===== config.mk =====
export PLATFORM = ihp-sg13g2
export DESIGN_NAME = fifo_param
export DESIGN_NICKNAME = d
export VERILOG_FILES = /design/src/rtl/fifo_param.sv
export SDC_FILE = /design/constraint.sdc
export NUM_CORES = 1
export LEC_CHECK = 0
export BUFFER_PORTS_ARGS = -buffer_cell sg13g2_buf_2
export CELL_PAD_IN_SITES_DETAIL_PLACEMENT = 0
export CELL_PAD_IN_SITES_GLOBAL_PLACEMENT = 1
export CORE_ASPECT_RATIO = 2
export CORE_MARGIN = 20
export CORE_UTILIZATION = 45
export CTS_CLUSTER_SIZE = 5
export DETAILED_ROUTE_END_ITERATION = 6
export GPL_TIMING_DRIVEN = 0
export PLACE_DENSITY = 0.87
export SETUP_SLACK_MARGIN = 0.02
export SLEW_MARGIN = 20
export SYNTH_ARGS = -nofsm -noshare
export SYNTH_HDL_FRONTEND = slang
export SYNTH_SLANG_ARGS = --single-unit

===== constraint.sdc =====
create_clock -name clk -period 1.1 [get_ports clk]
set_input_delay 0.22 -clock clk [delete_from_list [all_inputs] [get_ports clk]]
set_output_delay 0.22 -clock clk [all_outputs]
set_load 0.005 [all_outputs]

===== src/rtl/fifo_param.sv =====
// fifo_param: parametrised single-clock FIFO with occupancy counter,
// programmable almost-full/almost-empty thresholds, a registered read
// port with a one-cycle valid strobe and sticky overflow/underflow flags.
module fifo_param #(
  parameter int data_width    = 10,
  parameter int address_width = 3
) (
  input  logic                     clk,
  input  logic                     reset,
  input  logic                     push,
  input  logic                     pop,
  input  logic [data_width-1:0]    FIFO_data_in,
  input  logic [address_width:0]   af_thresh,
  input  logic [address_width:0]   ae_thresh,
  input  logic                     clr_err,
  output logic [data_width-1:0]    FIFO_data_out,
  output logic                     data_valid,
  output logic                     full,
  output logic                     empty,
  output logic                     almost_full,
  output logic                     almost_empty,
  output logic [address_width:0]   fifo_count,
  output logic                     overflow_err,
  output logic                     underflow_err
);

  localparam int DEPTH = 1 << address_width;
  // Occupancy value meaning "full", sized like the counter.
  localparam logic [address_width:0] DEPTH_C = {1'b1, {address_width{1'b0}}};

  logic [data_width-1:0]    mem [DEPTH];

  logic [address_width-1:0] wr_ptr_q, wr_ptr_d;
  logic [address_width-1:0] rd_ptr_q, rd_ptr_d;
  logic [address_width:0]   count_q, count_d;
  logic [data_width-1:0]    data_out_q, data_out_d;
  logic                     valid_q, valid_d;
  logic                     ovf_q, ovf_d;
  logic                     udf_q, udf_d;

  logic                     push_ok;
  logic                     pop_ok;

  // Status flags come only from the registered count so they cannot glitch
  // on request inputs; thresholds are unsigned compares.
  assign full          = (count_q == DEPTH_C);
  assign empty         = (count_q == '0);
  assign almost_full   = (count_q >= af_thresh);
  assign almost_empty  = (count_q <= ae_thresh);
  assign fifo_count    = count_q;
  assign FIFO_data_out = data_out_q;
  assign data_valid    = valid_q;
  assign overflow_err  = ovf_q;
  assign underflow_err = udf_q;

  // Accept decisions on pre-edge state; a pop frees a slot for a push when full.
  always_comb begin
    push_ok = push & (~full | pop);
    pop_ok  = pop & ~empty;
  end

  // Next-state for pointers, count, read port and error flags.
  always_comb begin
    wr_ptr_d   = wr_ptr_q;
    rd_ptr_d   = rd_ptr_q;
    count_d    = count_q;
    data_out_d = data_out_q;
    valid_d    = pop_ok;
    if (push_ok) wr_ptr_d = wr_ptr_q + 1'b1;
    if (pop_ok) begin
      rd_ptr_d   = rd_ptr_q + 1'b1;
      data_out_d = mem[rd_ptr_q];
    end
    case ({push_ok, pop_ok})
      2'b10:   count_d = count_q + 1'b1;
      2'b01:   count_d = count_q - 1'b1;
      default: count_d = count_q;
    endcase
    // clr_err takes priority over an error raised in the same cycle.
    if (clr_err) begin
      ovf_d = 1'b0;
      udf_d = 1'b0;
    end else begin
      ovf_d = ovf_q | (push & full & ~pop);
      udf_d = udf_q | (pop & empty);
    end
  end

  // Storage array: written on accepted push, never reset.
  always_ff @(posedge clk) begin
    if (push_ok) mem[wr_ptr_q] <= FIFO_data_in;
  end

  // Control and read-port registers with asynchronous active-low reset.
  always_ff @(posedge clk or negedge reset) begin
    if (!reset) begin
      wr_ptr_q   <= '0;
      rd_ptr_q   <= '0;
      count_q    <= '0;
      data_out_q <= '0;
      valid_q    <= 1'b0;
      ovf_q      <= 1'b0;
      udf_q      <= 1'b0;
    end else begin
      wr_ptr_q   <= wr_ptr_d;
      rd_ptr_q   <= rd_ptr_d;
      count_q    <= count_d;
      data_out_q <= data_out_d;
      valid_q    <= valid_d;
      ovf_q      <= ovf_d;
      udf_q      <= udf_d;
    end
  end

endmodule


==> flow_metrics.py, run 1 <==
metrics = {
    "setup_path": {
        "worst_ep_required_time_ns": 1.26,
        "ff2ff_setup_slack_ns": -0.21,
        "critical_path.n_buffers_inverters": 6,
        "reg2reg_from": "fifo_count[3]",
        "cp_num_cells": 10,
        "critical_path.max_fanout": 7,
        "r2r_cells": 10,
        "setup.worst_path.end_class": "flip-flop",
        "crit-reg2reg-capture": "wr_ptr_q[1]",
        "crit_path_frequent_cell": "sg13g2_buf_8",
        "cp_top_family": "buffers and inverters",
        "crit_path_start": "fifo_count[3]",
        "worstSetupStartpointType": "flip-flop",
        "cp_cell_sequence": "buf_8, nand2b_2, or4_2, buf_8, buf_16, buf_1, buf_16, buf_8, nand3_1, xnor2_1",
        "crit_path_max_incr_delay_ns": 0.23,
        "timing.critical_path.slowest_stage_cell": "sg13g2_or4_2",
        "critPathArrivalTime_ns": 1.47,
        "cp-endpoint": "wr_ptr_q[1]",
        "setup.worst_path.class": "reg -> reg",
    },
    "global_route": {
        "maximum_number_of_pins_on_one_net_before_global_route_repair": 17,
        "globalRouteTotalUtil": 0.08622,
        "grt_pass1_wl_um": 30770,
        "first_global_vias": 3909,
        "antenna_found_initial": 0,
        "global_route.overflow_total": 0,
    },
    "logic_synthesis": {
        "yosys.area_share.xor_xnor": 0.01103,
        "syn_inst": 414,
        "synthesis.area_per_instance_um2": 22.24,
        "register_bit_total_from_synthesis": 103,
        "post_synth_mux_area_share": 0.2030,
        "combinational_family_with_the_most_area_after_synthesis": "multiplexers",
        "synth.yosys.seq_area_share": 0.5480,
        "post_synth_and_or_nand_nor_area_fraction": 0.09931,
        "synth_compound_gate_area_share": 0.06658,
        "synth-warning-count": 1,
        "synth_flop_cell": "sg13g2_dfrbpq_1",
        "yosys.cell_types.count": 30,
        "mappedNetlistArea_um2": 9208,
    },
    "cts": {
        "clkTransAtPathRegs_ns": 0.03,
        "cts_buffer_depth": 2,
        "number_of_sinks_handled_by_clock_tree_synthesis": 103,
        "worst_skew_pair.late_latency_ns": 0.30,
        "cts_tree": "done",
        "ctsHtreeMaxLevel": 4,
        "cts-root-buf": "sg13g2_buf_8",
        "tritoncts.num_buffers": 17,
    },
    "status": {
        "run_status": "finished with violations",
        "failed_checks": "fanout limit, setup timing",
    },
    "sta": {
        "post-route-worst-setup-slack_ns": -0.2054,
        "timing.fmax_mhz": 766.0,
        "final.hold.worst_slack_ns": 0.04427,
        "fin_crit_sh": 1.187,
        "period_needed_ns": 1.305,
        "grt_setup_unrepaired": "true",
        "skew_ns": 0.007150,
        "worst-slew-pin-transition_ns": 0.2432,
        "slew_viol_final": 0,
        "number_of_max_fanout_violations_in_the_final_report": 1,
        "timing.final.hold_violations": 0,
        "setup-violations-final": 97,
        "max-slew-margin-rel": 0.9030,
    },
    "pwr": {
        "report.power.total_mw": 17.62,
        "leakagePower_nw": 588.5,
        "power_density_nw_per_um2": 1433,
        "ir_drop_mv": 8.203,
    },
    "floorplan": {
        "ios": 44,
        "chipWidth_um": 141.2,
        "design.die.area_um2": 34200,
        "die_height_um": 242.3,
        "placeableCoreArea_um2": 19810,
        "initial_core_util": 0.4647,
        "tapcell.inserted": 0,
        "std_cell_rows": 52,
    },
    "min_path": {
        "min_path_type": "in -> reg",
    },
    "route": {
        "total_number_of_vias": 3874,
        "route.detailed.wl_per_inst_um": 33.85,
        "vias_per_cell": 6.320,
        "drcViolationCount": 0,
        "dr.pass1.iters": 4,
        "initialDrtViolationCount": 308,
        "route.antenna.remaining_nets": 0,
        "totalWireLength_um": 20750,
    },
    "cells_and_area": {
        "final-seq-area_um2": 5053,
        "final_area_um2": 12290,
        "number_of_fill_cells_in_the_layout": 930,
        "multi_input_gate_area_um2": 3562,
        "syn2layout_area_growth_pct": 33.50,
        "drive_above_1_share": 0.2398,
        "diodes": 0,
        "finish.net_count": 629,
    },
    "placed_design": {
        "routabilityCongestion": 0.4921,
        "place_hpwl_um": 14470,
        "placed_area_um2": 10290,
        "numPortBuffers": 31,
    },
    "job": {
        "maxCapViolCount": 0,
    },
}
-- layout by cell type, fill, tap and decap left out, drive strengths merged --
cell,Yosys,routed
buf,43,154
dfrbpq,103,103
mux2,82,82
tiehi,1,80
o21ai,56,56
nand2b,54,54
inv,6,15
nand2,13,13
mux4,10,10
xnor2,7,7
a22oi,5,5
nand3,5,5
nor2,5,5
and4,4,4
nand4,4,4
a21oi,4,4
nand3b,3,3
nor2b,3,3
nor4,1,1
nor3,1,1
or4,1,1
and2,1,1
and3,1,1
a221oi,1,1
-- metal layers --
metal | track usage | up-vias | wire (µm)
Metal4 | 0.008051 | 2 | 1908
Metal5 | 0 | - | 40
Metal3 | 0.1073 | 166 | 7413
Metal1 | - | 1851 | -
Metal2 | 0.2478 | 1855 | 11390
-- where the power goes --
part           switching [mW]  internal (mW)
registers               0.666           7.59
logic                    2.51           3.55
clock network            1.11           2.20
-- synth_stat cells, types with 3 or more instances --
cell type | instances | share of area
sg13g2_buf_2 | 5 | 0.0049
sg13g2_xnor2_1 | 7 | 0.011
sg13g2_buf_1 | 12 | 0.0095
sg13g2_a22oi_1 | 5 | 0.0059
sg13g2_a21oi_1 | 4 | 0.0039
sg13g2_nor2_1 | 5 | 0.0039
sg13g2_buf_8 | 9 | 0.023
sg13g2_nand3_1 | 5 | 0.0049
sg13g2_nand4_1 | 4 | 0.0047
sg13g2_nand2b_1 | 53 | 0.052
sg13g2_nand2_1 | 13 | 0.010
sg13g2_nor2b_1 | 3 | 0.0030
sg13g2_mux2_1 | 82 | 0.16
sg13g2_and4_2 | 4 | 0.0071
sg13g2_nand3b_1 | 3 | 0.0041
sg13g2_inv_1 | 5 | 0.0030
sg13g2_o21ai_1 | 56 | 0.055
sg13g2_buf_4 | 16 | 0.025
sg13g2_mux4_1 | 10 | 0.041
sg13g2_dfrbpq_1 | 103 | 0.55
-- stage by stage --
| stage | worst slack [ns] | util | cells | TNS [ns] |
|---|---|---|---|---|
| CTS | -0.2081 | 0.6190 | 608 | -14.82 |
| global route | -0.2554 | 0.6204 | 613 | -16.27 |
| detailed placement | -0.7941 | 0.5193 | 555 | -54.17 |
| finish | -0.2054 | 0.6204 | 613 | -10.21 |
| global placement | -0.1575 | 0.5080 | 524 | -6.358 |
| floorplan | -0.009237 | - | 493 | -0.5005 |
-- cell families (layout without fill, tap and decap cells) --
kind of cell | count (synthesis) | count (layout)
buffers and inverters | 49 | 169
muxes | 92 | 92
DFF | 103 | 103
xor gates and xnor gates | 7 | 7
AOI/OAI and AO/OA | 66 | 66
other | 1 | 80
and+or+nand+nor | 96 | 96
-- state kept, by name (all words and copies together) (netlist names) --
register       cells
rd_ptr_q           3
wr_ptr_q           3
data_valid         1
fifo_count         4
underflow_err      1
FIFO_data_out     10
mem               80
overflow_err       1
-- timing repair --
| item | in CTS | in global routing |
|---|---|---|
| resized for setup | 140 | 13 |
| setup buffers | 29 | 11 |
| setup endpoints to repair | 105 | 103 |
| pin swaps | 16 | 10 |
| hold buffers | 0 | 0 |
-- how the worst min path moves through the flow --
stage | startpoint | end | cells past startpoint
3_3_place_gp | FIFO_data_out[2] | FIFO_data_out[2] | 2
4_1_cts | clr_err | underflow_err | 2
2_1_floorplan | overflow_err | overflow_err | 2
3_5_place_dp | FIFO_data_out[5] | FIFO_data_out[5] | 2
6_report | clr_err | underflow_err | 2
5_1_grt | clr_err | underflow_err | 2
-- layout make-up --
type,count,share of cell area
plain buffers,39,0.05889
tie cells,80,0.04723
multi-input cells,261,0.2897
repair buffers,98,0.1244
clock inverters,9,0.003985
clock buffers,17,0.06096
inverters,6,0.003690
flip-flops and latches,103,0.4111
Note: power is estimated with default switching activity, not from simulation.
==> inputs of run 2 (changes only) <==
--- a/config.mk
+++ b/config.mk
@@ -5,7 +5,8 @@
 export SDC_FILE = /design/constraint.sdc
 export NUM_CORES = 1
 export LEC_CHECK = 0
-export BUFFER_PORTS_ARGS = -buffer_cell sg13g2_buf_2
+export ABC_CLOCK_PERIOD_IN_PS = 1100
+export BUFFER_PORTS_ARGS = -buffer_cell sg13g2_buf_4
 export CELL_PAD_IN_SITES_DETAIL_PLACEMENT = 0
 export CELL_PAD_IN_SITES_GLOBAL_PLACEMENT = 1
 export CORE_ASPECT_RATIO = 2
==> flow_metrics.py, run 2 (synthesis gave the netlist of run 1 again) <==
metrics = {
    "status": {
        "run_status": "finished with violations",
        "failed_checks": "fanout limit, setup timing",
    },
    "pwr": {
        "ir_drop_mv": 10.73,
        "netSwitchingPower_mw": 4.282,
        "leakagePower_nw": 586.1,
        "clkPwrFrac": 0.186,
        "power.internal_mw": 13.45,
        "report.power.total_mw": 17.74,
        "power.sequential.fraction": 0.465,
        "switching_share": 0.2414,
        "power.combinational.fraction": 0.349,
        "power_density_nw_per_um2": 1431,
    },
    "floorplan": {
        "design.die.area_um2": 34200,
        "placeableCoreArea_um2": 19810,
        "die_height_um": 242.3,
        "std_cell_rows": 52,
        "initial_core_util": 0.4647,
        "ios": 44,
        "tapcell.inserted": 0,
        "chipWidth_um": 141.2,
    },
    "cts": {
        "cts_buffer_depth": 2,
        "tritoncts.num_buffers": 17,
        "cts_tree": "done",
        "worst_skew_pair.late_latency_ns": 0.30,
        "cts-hold-fix-buffers": 0,
        "number_of_sinks_handled_by_clock_tree_synthesis": 103,
        "ctsHtreeMaxLevel": 4,
        "cts-root-buf": "sg13g2_buf_8",
        "clkTransAtPathRegs_ns": 0.03,
    },
    "route": {
        "route.antenna.remaining_nets": 0,
        "dr.pass1.iters": 5,
        "totalWireLength_um": 20800,
        "route.detailed.wl_per_inst_um": 33.55,
        "drcViolationCount": 0,
        "vias_per_cell": 6.340,
        "total_number_of_vias": 3931,
        "initialDrtViolationCount": 298,
    },
    "placed_design": {
        "numPortBuffers": 31,
        "placement.setup.worst_slack_ns": -0.8005,
        "place_hpwl_um": 14590,
        "placed_area_um2": 10460,
        "routabilityCongestion": 0.4854,
    },
    "cells_and_area": {
        "fin_util": 0.6255,
        "diodes": 0,
        "number_of_fill_cells_in_the_layout": 914,
        "layout.cells.most_common": "sg13g2_dfrbpq_1",
        "syn2layout_area_growth_pct": 34.60,
        "finish.net_count": 636,
        "largest_register_ff_count": 80,
        "max_flop_register": "mem",
        "drive_above_1_share": 0.2194,
        "most-common-layout-cells": "sg13g2_dfrbpq_1 (99), sg13g2_mux2_1 (82), sg13g2_tiehi (80)",
        "final_area_um2": 12390,
    },
    "global_route": {
        "first_global_vias": 3864,
        "antenna_found_initial": 0,
        "global_route.overflow_total": 0,
        "maximum_number_of_pins_on_one_net_before_global_route_repair": 17,
        "globalRouteTotalUtil": 0.08649,
        "grt_pass1_wl_um": 30720,
    },
    "setup_path": {
        "ff2ff_setup_slack_ns": -0.23,
        "setup.worst_path.end_class": "flip-flop",
        "worst_ep_required_time_ns": 1.27,
        "worstSetupStartpointType": "flip-flop",
        "critical_path.max_fanout": 8,
        "setup.worst_path.class": "reg -> reg",
        "critPathArrivalTime_ns": 1.50,
    },
    "sta": {
        "fin_crit_sh": 1.205,
        "post-route-worst-setup-slack_ns": -0.2251,
        "number_of_max_fanout_violations_in_the_final_report": 1,
        "period_needed_ns": 1.325,
        "worst-slew-pin-transition_ns": 0.2853,
        "grt_setup_unrepaired": "true",
        "slew_viol_final": 0,
        "max-slew-margin-rel": 0.8862,
        "timing.fmax_mhz": 754.6,
        "setup-tns-final_ns": -14.84,
        "timing.final.hold_violations": 0,
        "setup-violations-final": 102,
        "skew_ns": 0.005905,
    },
    "min_path": {
        "min_path_type": "in -> reg",
    },
    "job": {
        "maxCapViolCount": 0,
    },
}
-- run 2: cell types whose count changed in the layout (fill, tap and decap cells not counted), sizes merged --
cell,previous run,this run
buf,154,161
-- run 2: power groups by stage --
stage | Clock (mW) | Sequential, mW | Combinational (mW)
finish | 3.31 | 8.24 | 6.19
global placement | 0 | 8.18 | 4.62
CTS | 3.34 | 8.22 | 6.13
detailed placement | 0 | 8.25 | 5.02
global route | 3.48 | 8.37 | 6.60
floorplan | 0 | 8.04 | 3.49
-- run 2: critical path, stage by stage (launching register included) --
cell,delay [ns]
sg13g2_dfrbpq_2,0.20
sg13g2_buf_8,0.08
sg13g2_nand2b_2,0.11
sg13g2_or4_2,0.23
sg13g2_buf_8,0.10
sg13g2_buf_16,0.07
sg13g2_nand4_1,0.07
sg13g2_buf_8,0.10
sg13g2_buf_2,0.08
sg13g2_mux2_1,0.17
-- run 2: what timing repair did --
| action | CTS | global route |
|---|---|---|
| gates resized for setup | 127 | 6 |
| setup buffers | 37 | 11 |
| pin swaps | 16 | 12 |
| setup endpoints to repair | 104 | 104 |
-- run 2: metrics by stage --
step           hold WS, ns  cells
3_3_place_gp        0.2757    524
5_1_grt            0.04466    620
3_5_place_dp        0.2769    555
4_1_cts            0.03866    614
2_1_floorplan       0.2681    493
6_report           0.06733    620
-- run 2: path summary, 6_finish.rpt --
kind,start,endpoint,cells past startpoint
worst max register to register,fifo_count[2],mem[0][3],9
worst min register to register,FIFO_data_out[5],FIFO_data_out[5],2
worst max-delay path,fifo_count[2],mem[0][3],9
worst min-delay path,clr_err,overflow_err,2
max in group asynchronous,reset,FIFO_data_out[4],3
min in group asynchronous,reset,wr_ptr_q[0],2
-- run 2: final cells by class --
class	count	area, µm²	area share
buffer	37	626.0	0.05050
clock buffer	17	749.3	0.06046
clock inverter	9	48.99	0.003953
inverter	6	39.92	0.003221
multi-input combinational	261	3518	0.2839
sequential	103	5053	0.4077
tie	80	580.6	0.04685
timing repair buffer	107	1778	0.1435
-- run 2: routing by layer --
metal,GRT usage,vias to the layer above,wire length [µm]
Metal1,-,1872,-
Metal3,0.1089,218,7379
Metal2,0.2413,1839,11480
Metal4,0.01365,2,1915
Metal5,0,-,34
==> inputs of run 3 (changes only) <==
--- a/config.mk
+++ b/config.mk
@@ -5,17 +5,18 @@
 export SDC_FILE = /design/constraint.sdc
 export NUM_CORES = 1
 export LEC_CHECK = 0
+export ABC_AREA = 1
 export ABC_CLOCK_PERIOD_IN_PS = 1100
 export BUFFER_PORTS_ARGS = -buffer_cell sg13g2_buf_4
 export CELL_PAD_IN_SITES_DETAIL_PLACEMENT = 0
 export CELL_PAD_IN_SITES_GLOBAL_PLACEMENT = 1
 export CORE_ASPECT_RATIO = 2
 export CORE_MARGIN = 20
-export CORE_UTILIZATION = 45
+export CORE_UTILIZATION = 43
 export CTS_CLUSTER_SIZE = 5
 export DETAILED_ROUTE_END_ITERATION = 6
 export GPL_TIMING_DRIVEN = 0
-export PLACE_DENSITY = 0.87
+export PLACE_DENSITY = 0.88
 export SETUP_SLACK_MARGIN = 0.02
 export SLEW_MARGIN = 20
 export SYNTH_ARGS = -nofsm -noshare
==> flow_metrics.py, run 3 <==
metrics = {
    "status": {
        "run_status": "finished with violations",
        "failed_checks": "fanout limit, setup timing",
    },
    "min_path": {
        "min_path_type": "in -> reg",
    },
    "setup_path": {
        "critPathArrivalTime_ns": 1.43,
        "setup.worst_path.end_class": "flip-flop",
        "worstSetupStartpointType": "flip-flop",
        "cp_cell_sequence": "nor4_2, nand2b_2, nand2_2, inv_4, nand2b_2, nor3_2, buf_8, buf_8, buf_16, o21ai_1",
        "ff2ff_setup_slack_ns": -0.17,
        "worst_ep_required_time_ns": 1.26,
        "critical_path.max_fanout": 8,
        "timing.critical_path.slowest_stage_cell": "sg13g2_dfrbpq_2",
        "setup.worst_path.class": "reg -> reg",
        "crit_path_max_incr_delay_ns": 0.23,
    },
    "cells_and_area": {
        "layout.cells.most_common": "sg13g2_o21ai_1",
        "largest_register_ff_count": 80,
        "syn2layout_area_growth_pct": 50.47,
        "diodes": 0,
        "fin_util": 0.6598,
        "final_area_um2": 13390,
        "finish.net_count": 792,
        "most-common-layout-cells": "sg13g2_o21ai_1 (105), sg13g2_dfrbpq_1 (97), sg13g2_tiehi (80)",
        "max_flop_register": "mem",
        "post_layout_nonfiller_instances": 776,
        "drive_above_1_share": 0.3647,
    },
    "logic_synthesis": {
        "synth.largest_area_cell": "sg13g2_dfrbpq_1",
        "post_synth_and_or_nand_nor_area_fraction": 0.1534,
        "yosys.area.top_type_share": 0.5671,
        "synth.yosys.seq_area_share": 0.5671,
        "synthMostInstantiatedCell": "sg13g2_o21ai_1",
        "yosys.area_share.xor_xnor": 0.01468,
        "post_synth_mux_area_share": 0,
        "post_synth_main_area_contributors": "sg13g2_dfrbpq_1 (57%), sg13g2_o21ai_1 (11%), sg13g2_nand2_1 (6.1%)",
        "syn_inst": 536,
        "synth_compound_gate_area_share": 0.1766,
        "yosys.cell_types.count": 29,
        "synth-warning-count": 1,
        "synth_flop_cell": "sg13g2_dfrbpq_1",
        "mappedNetlistArea_um2": 8898,
        "synthesis.area_per_instance_um2": 16.60,
        "synth.top_cells.by_count": "sg13g2_o21ai_1 (105), sg13g2_dfrbpq_1 (103), sg13g2_nand2_1 (75)",
        "register_bit_total_from_synthesis": 103,
        "combinational_family_with_the_most_area_after_synthesis": "compound AO/OA/AOI/OAI gates",
    },
    "placed_design": {
        "placed_cells_incl_taps": 691,
        "placement.setup.worst_slack_ns": -0.6404,
        "numPortBuffers": 43,
        "place_hpwl_um": 16670,
        "routabilityCongestion": 0.4812,
        "placed_area_um2": 10330,
    },
    "sta": {
        "fin_crit_sh": 1.155,
        "skew_ns": 0.005482,
        "max-slew-margin-rel": 0.8768,
        "setup-violations-final": 97,
        "worst-slew-pin-transition_ns": 0.3090,
        "grt_setup_unrepaired": "true",
        "timing.final.hold_violations": 0,
        "timing.fmax_mhz": 786.8,
        "number_of_max_fanout_violations_in_the_final_report": 1,
        "slew_viol_final": 0,
        "period_needed_ns": 1.271,
        "setup-tns-final_ns": -9.970,
        "post-route-worst-setup-slack_ns": -0.1710,
    },
    "pwr": {
        "power_density_nw_per_um2": 1376,
        "power.combinational.fraction": 0.373,
        "switching_share": 0.2873,
        "power.sequential.fraction": 0.447,
        "leakagePower_nw": 578.4,
        "ir_drop_mv": 11.20,
        "clkPwrFrac": 0.180,
        "power.internal_mw": 13.12,
        "netSwitchingPower_mw": 5.292,
    },
    "floorplan": {
        "die_height_um": 243.4,
        "tapcell.inserted": 0,
        "std_cell_rows": 53,
        "design.die.area_um2": 34500,
        "placeableCoreArea_um2": 20290,
        "ios": 44,
        "initial_core_util": 0.4385,
        "chipWidth_um": 141.7,
    },
    "global_route": {
        "antenna_found_initial": 0,
        "first_global_vias": 4509,
        "global_route.overflow_total": 0,
        "globalRouteTotalUtil": 0.09325,
        "grt_pass1_wl_um": 33980,
        "maximum_number_of_pins_on_one_net_before_global_route_repair": 17,
    },
    "cts": {
        "cts-root-buf": "sg13g2_buf_8",
        "worst_skew_pair.late_latency_ns": 0.30,
        "tritoncts.num_buffers": 17,
        "cts_buffer_depth": 2,
        "clkTransAtPathRegs_ns": 0.03,
        "cts_tree": "done",
        "number_of_sinks_handled_by_clock_tree_synthesis": 103,
        "ctsHtreeMaxLevel": 4,
        "cts-hold-fix-buffers": 0,
    },
    "job": {
        "maxCapViolCount": 0,
    },
    "route": {
        "route.detailed.wl_per_inst_um": 31.79,
        "drcViolationCount": 0,
        "wl_metal4_um": 3647,
        "metal3_wire_length_um": 7587,
        "dr.pass1.iters": 5,
        "detail_route.wirelength.metal2_um": 13400,
        "dr.max_layer_used": "Metal5",
        "vias_per_cell": 6.367,
        "total_number_of_vias": 4941,
        "initialDrtViolationCount": 460,
        "route.antenna.remaining_nets": 0,
        "totalWireLength_um": 24670,
    },
}
run 3: cell types whose count changed in the layout (fill, tap and decap cells not counted), moves of 43 or more:
cell and delta:
sg13g2_mux2_1 -82, sg13g2_nand2_2 +69, sg13g2_nand2b_1 -50, sg13g2_o21ai_1 +49
sg13g2_inv_1 +43
run 3: path summary, 6_finish.rpt:
| path | cells past startpoint | start | end |
|---|---|---|---|
| setup / recovery | 10 | fifo_count[0] | mem[0][8] |
| hold / removal | 2 | clr_err | overflow_err |
| setup reg to reg | 10 | fifo_count[0] | mem[0][8] |
| hold reg to reg | 2 | mem[7][0] | mem[7][0] |
| max in group asynchronous | 4 | reset | FIFO_data_out[2] |
| min in group asynchronous | 2 | reset | fifo_count[2] |
run 3: stage by stage:
step	hold WS, ns	total power, mW
3_5_place_dp	0.2807	12.30
2_1_floorplan	0.2668	10.50
4_1_cts	0.03806	17.38
3_3_place_gp	0.2777	11.90
5_1_grt	0.03193	19.14
6_report	0.05200	18.42
run 3: power by group through the flow:
stage	sequential, mW	clock [mW]	combinational, mW
floorplan	7.88	0	2.63
global placement	7.98	0	3.92
detailed placement	8.04	0	4.26
CTS	8.13	3.33	5.92
global route	8.32	3.48	7.34
finish	8.22	3.32	6.87
run 3: kinds of logic after synthesis:
| kind of cell | after synthesis |
|---|---|
| AOI/OAI and AO/OA | 167 |
| xor gates and xnor gates | 9 |
| buffers and inverters | 92 |
| DFF | 103 |
| other | 1 |
| and+or+nand+nor | 164 |
run 3: final cells by class:
type                            count  area [µm²]
Fill cell                         887        6902
Sequential cell                   103        5057
Multi-Input combinational cell    340        3475
Timing Repair Buffer              140        2537
Clock buffer                       17       749.3
Tie cell                           80       580.6
Buffer                             28       555.2
Inverter                           59       386.5
Clock inverter                      9       48.99
run 3: per-layer routing:
layer,vias up,GRT usage
Metal1,2262,-
Metal5,-,0
Metal3,361,0.09882
Metal4,4,0.02380
Metal2,2314,0.2750
run 3: repair_timing:
item,CTS,global route
pin swaps,27,37
gates cloned,0,0
gates resized for setup,219,78
setup endpoints to repair,100,102
setup buffers,44,29
run 3: critical path, delay by kind of cell, from the launching register on:
kind,cells,cell delay (ns)
AOI/OAI and AO/OA,1,0.10
buffers and inverters,4,0.28
DFF,1,0.23
and+or+nand+nor,5,0.50
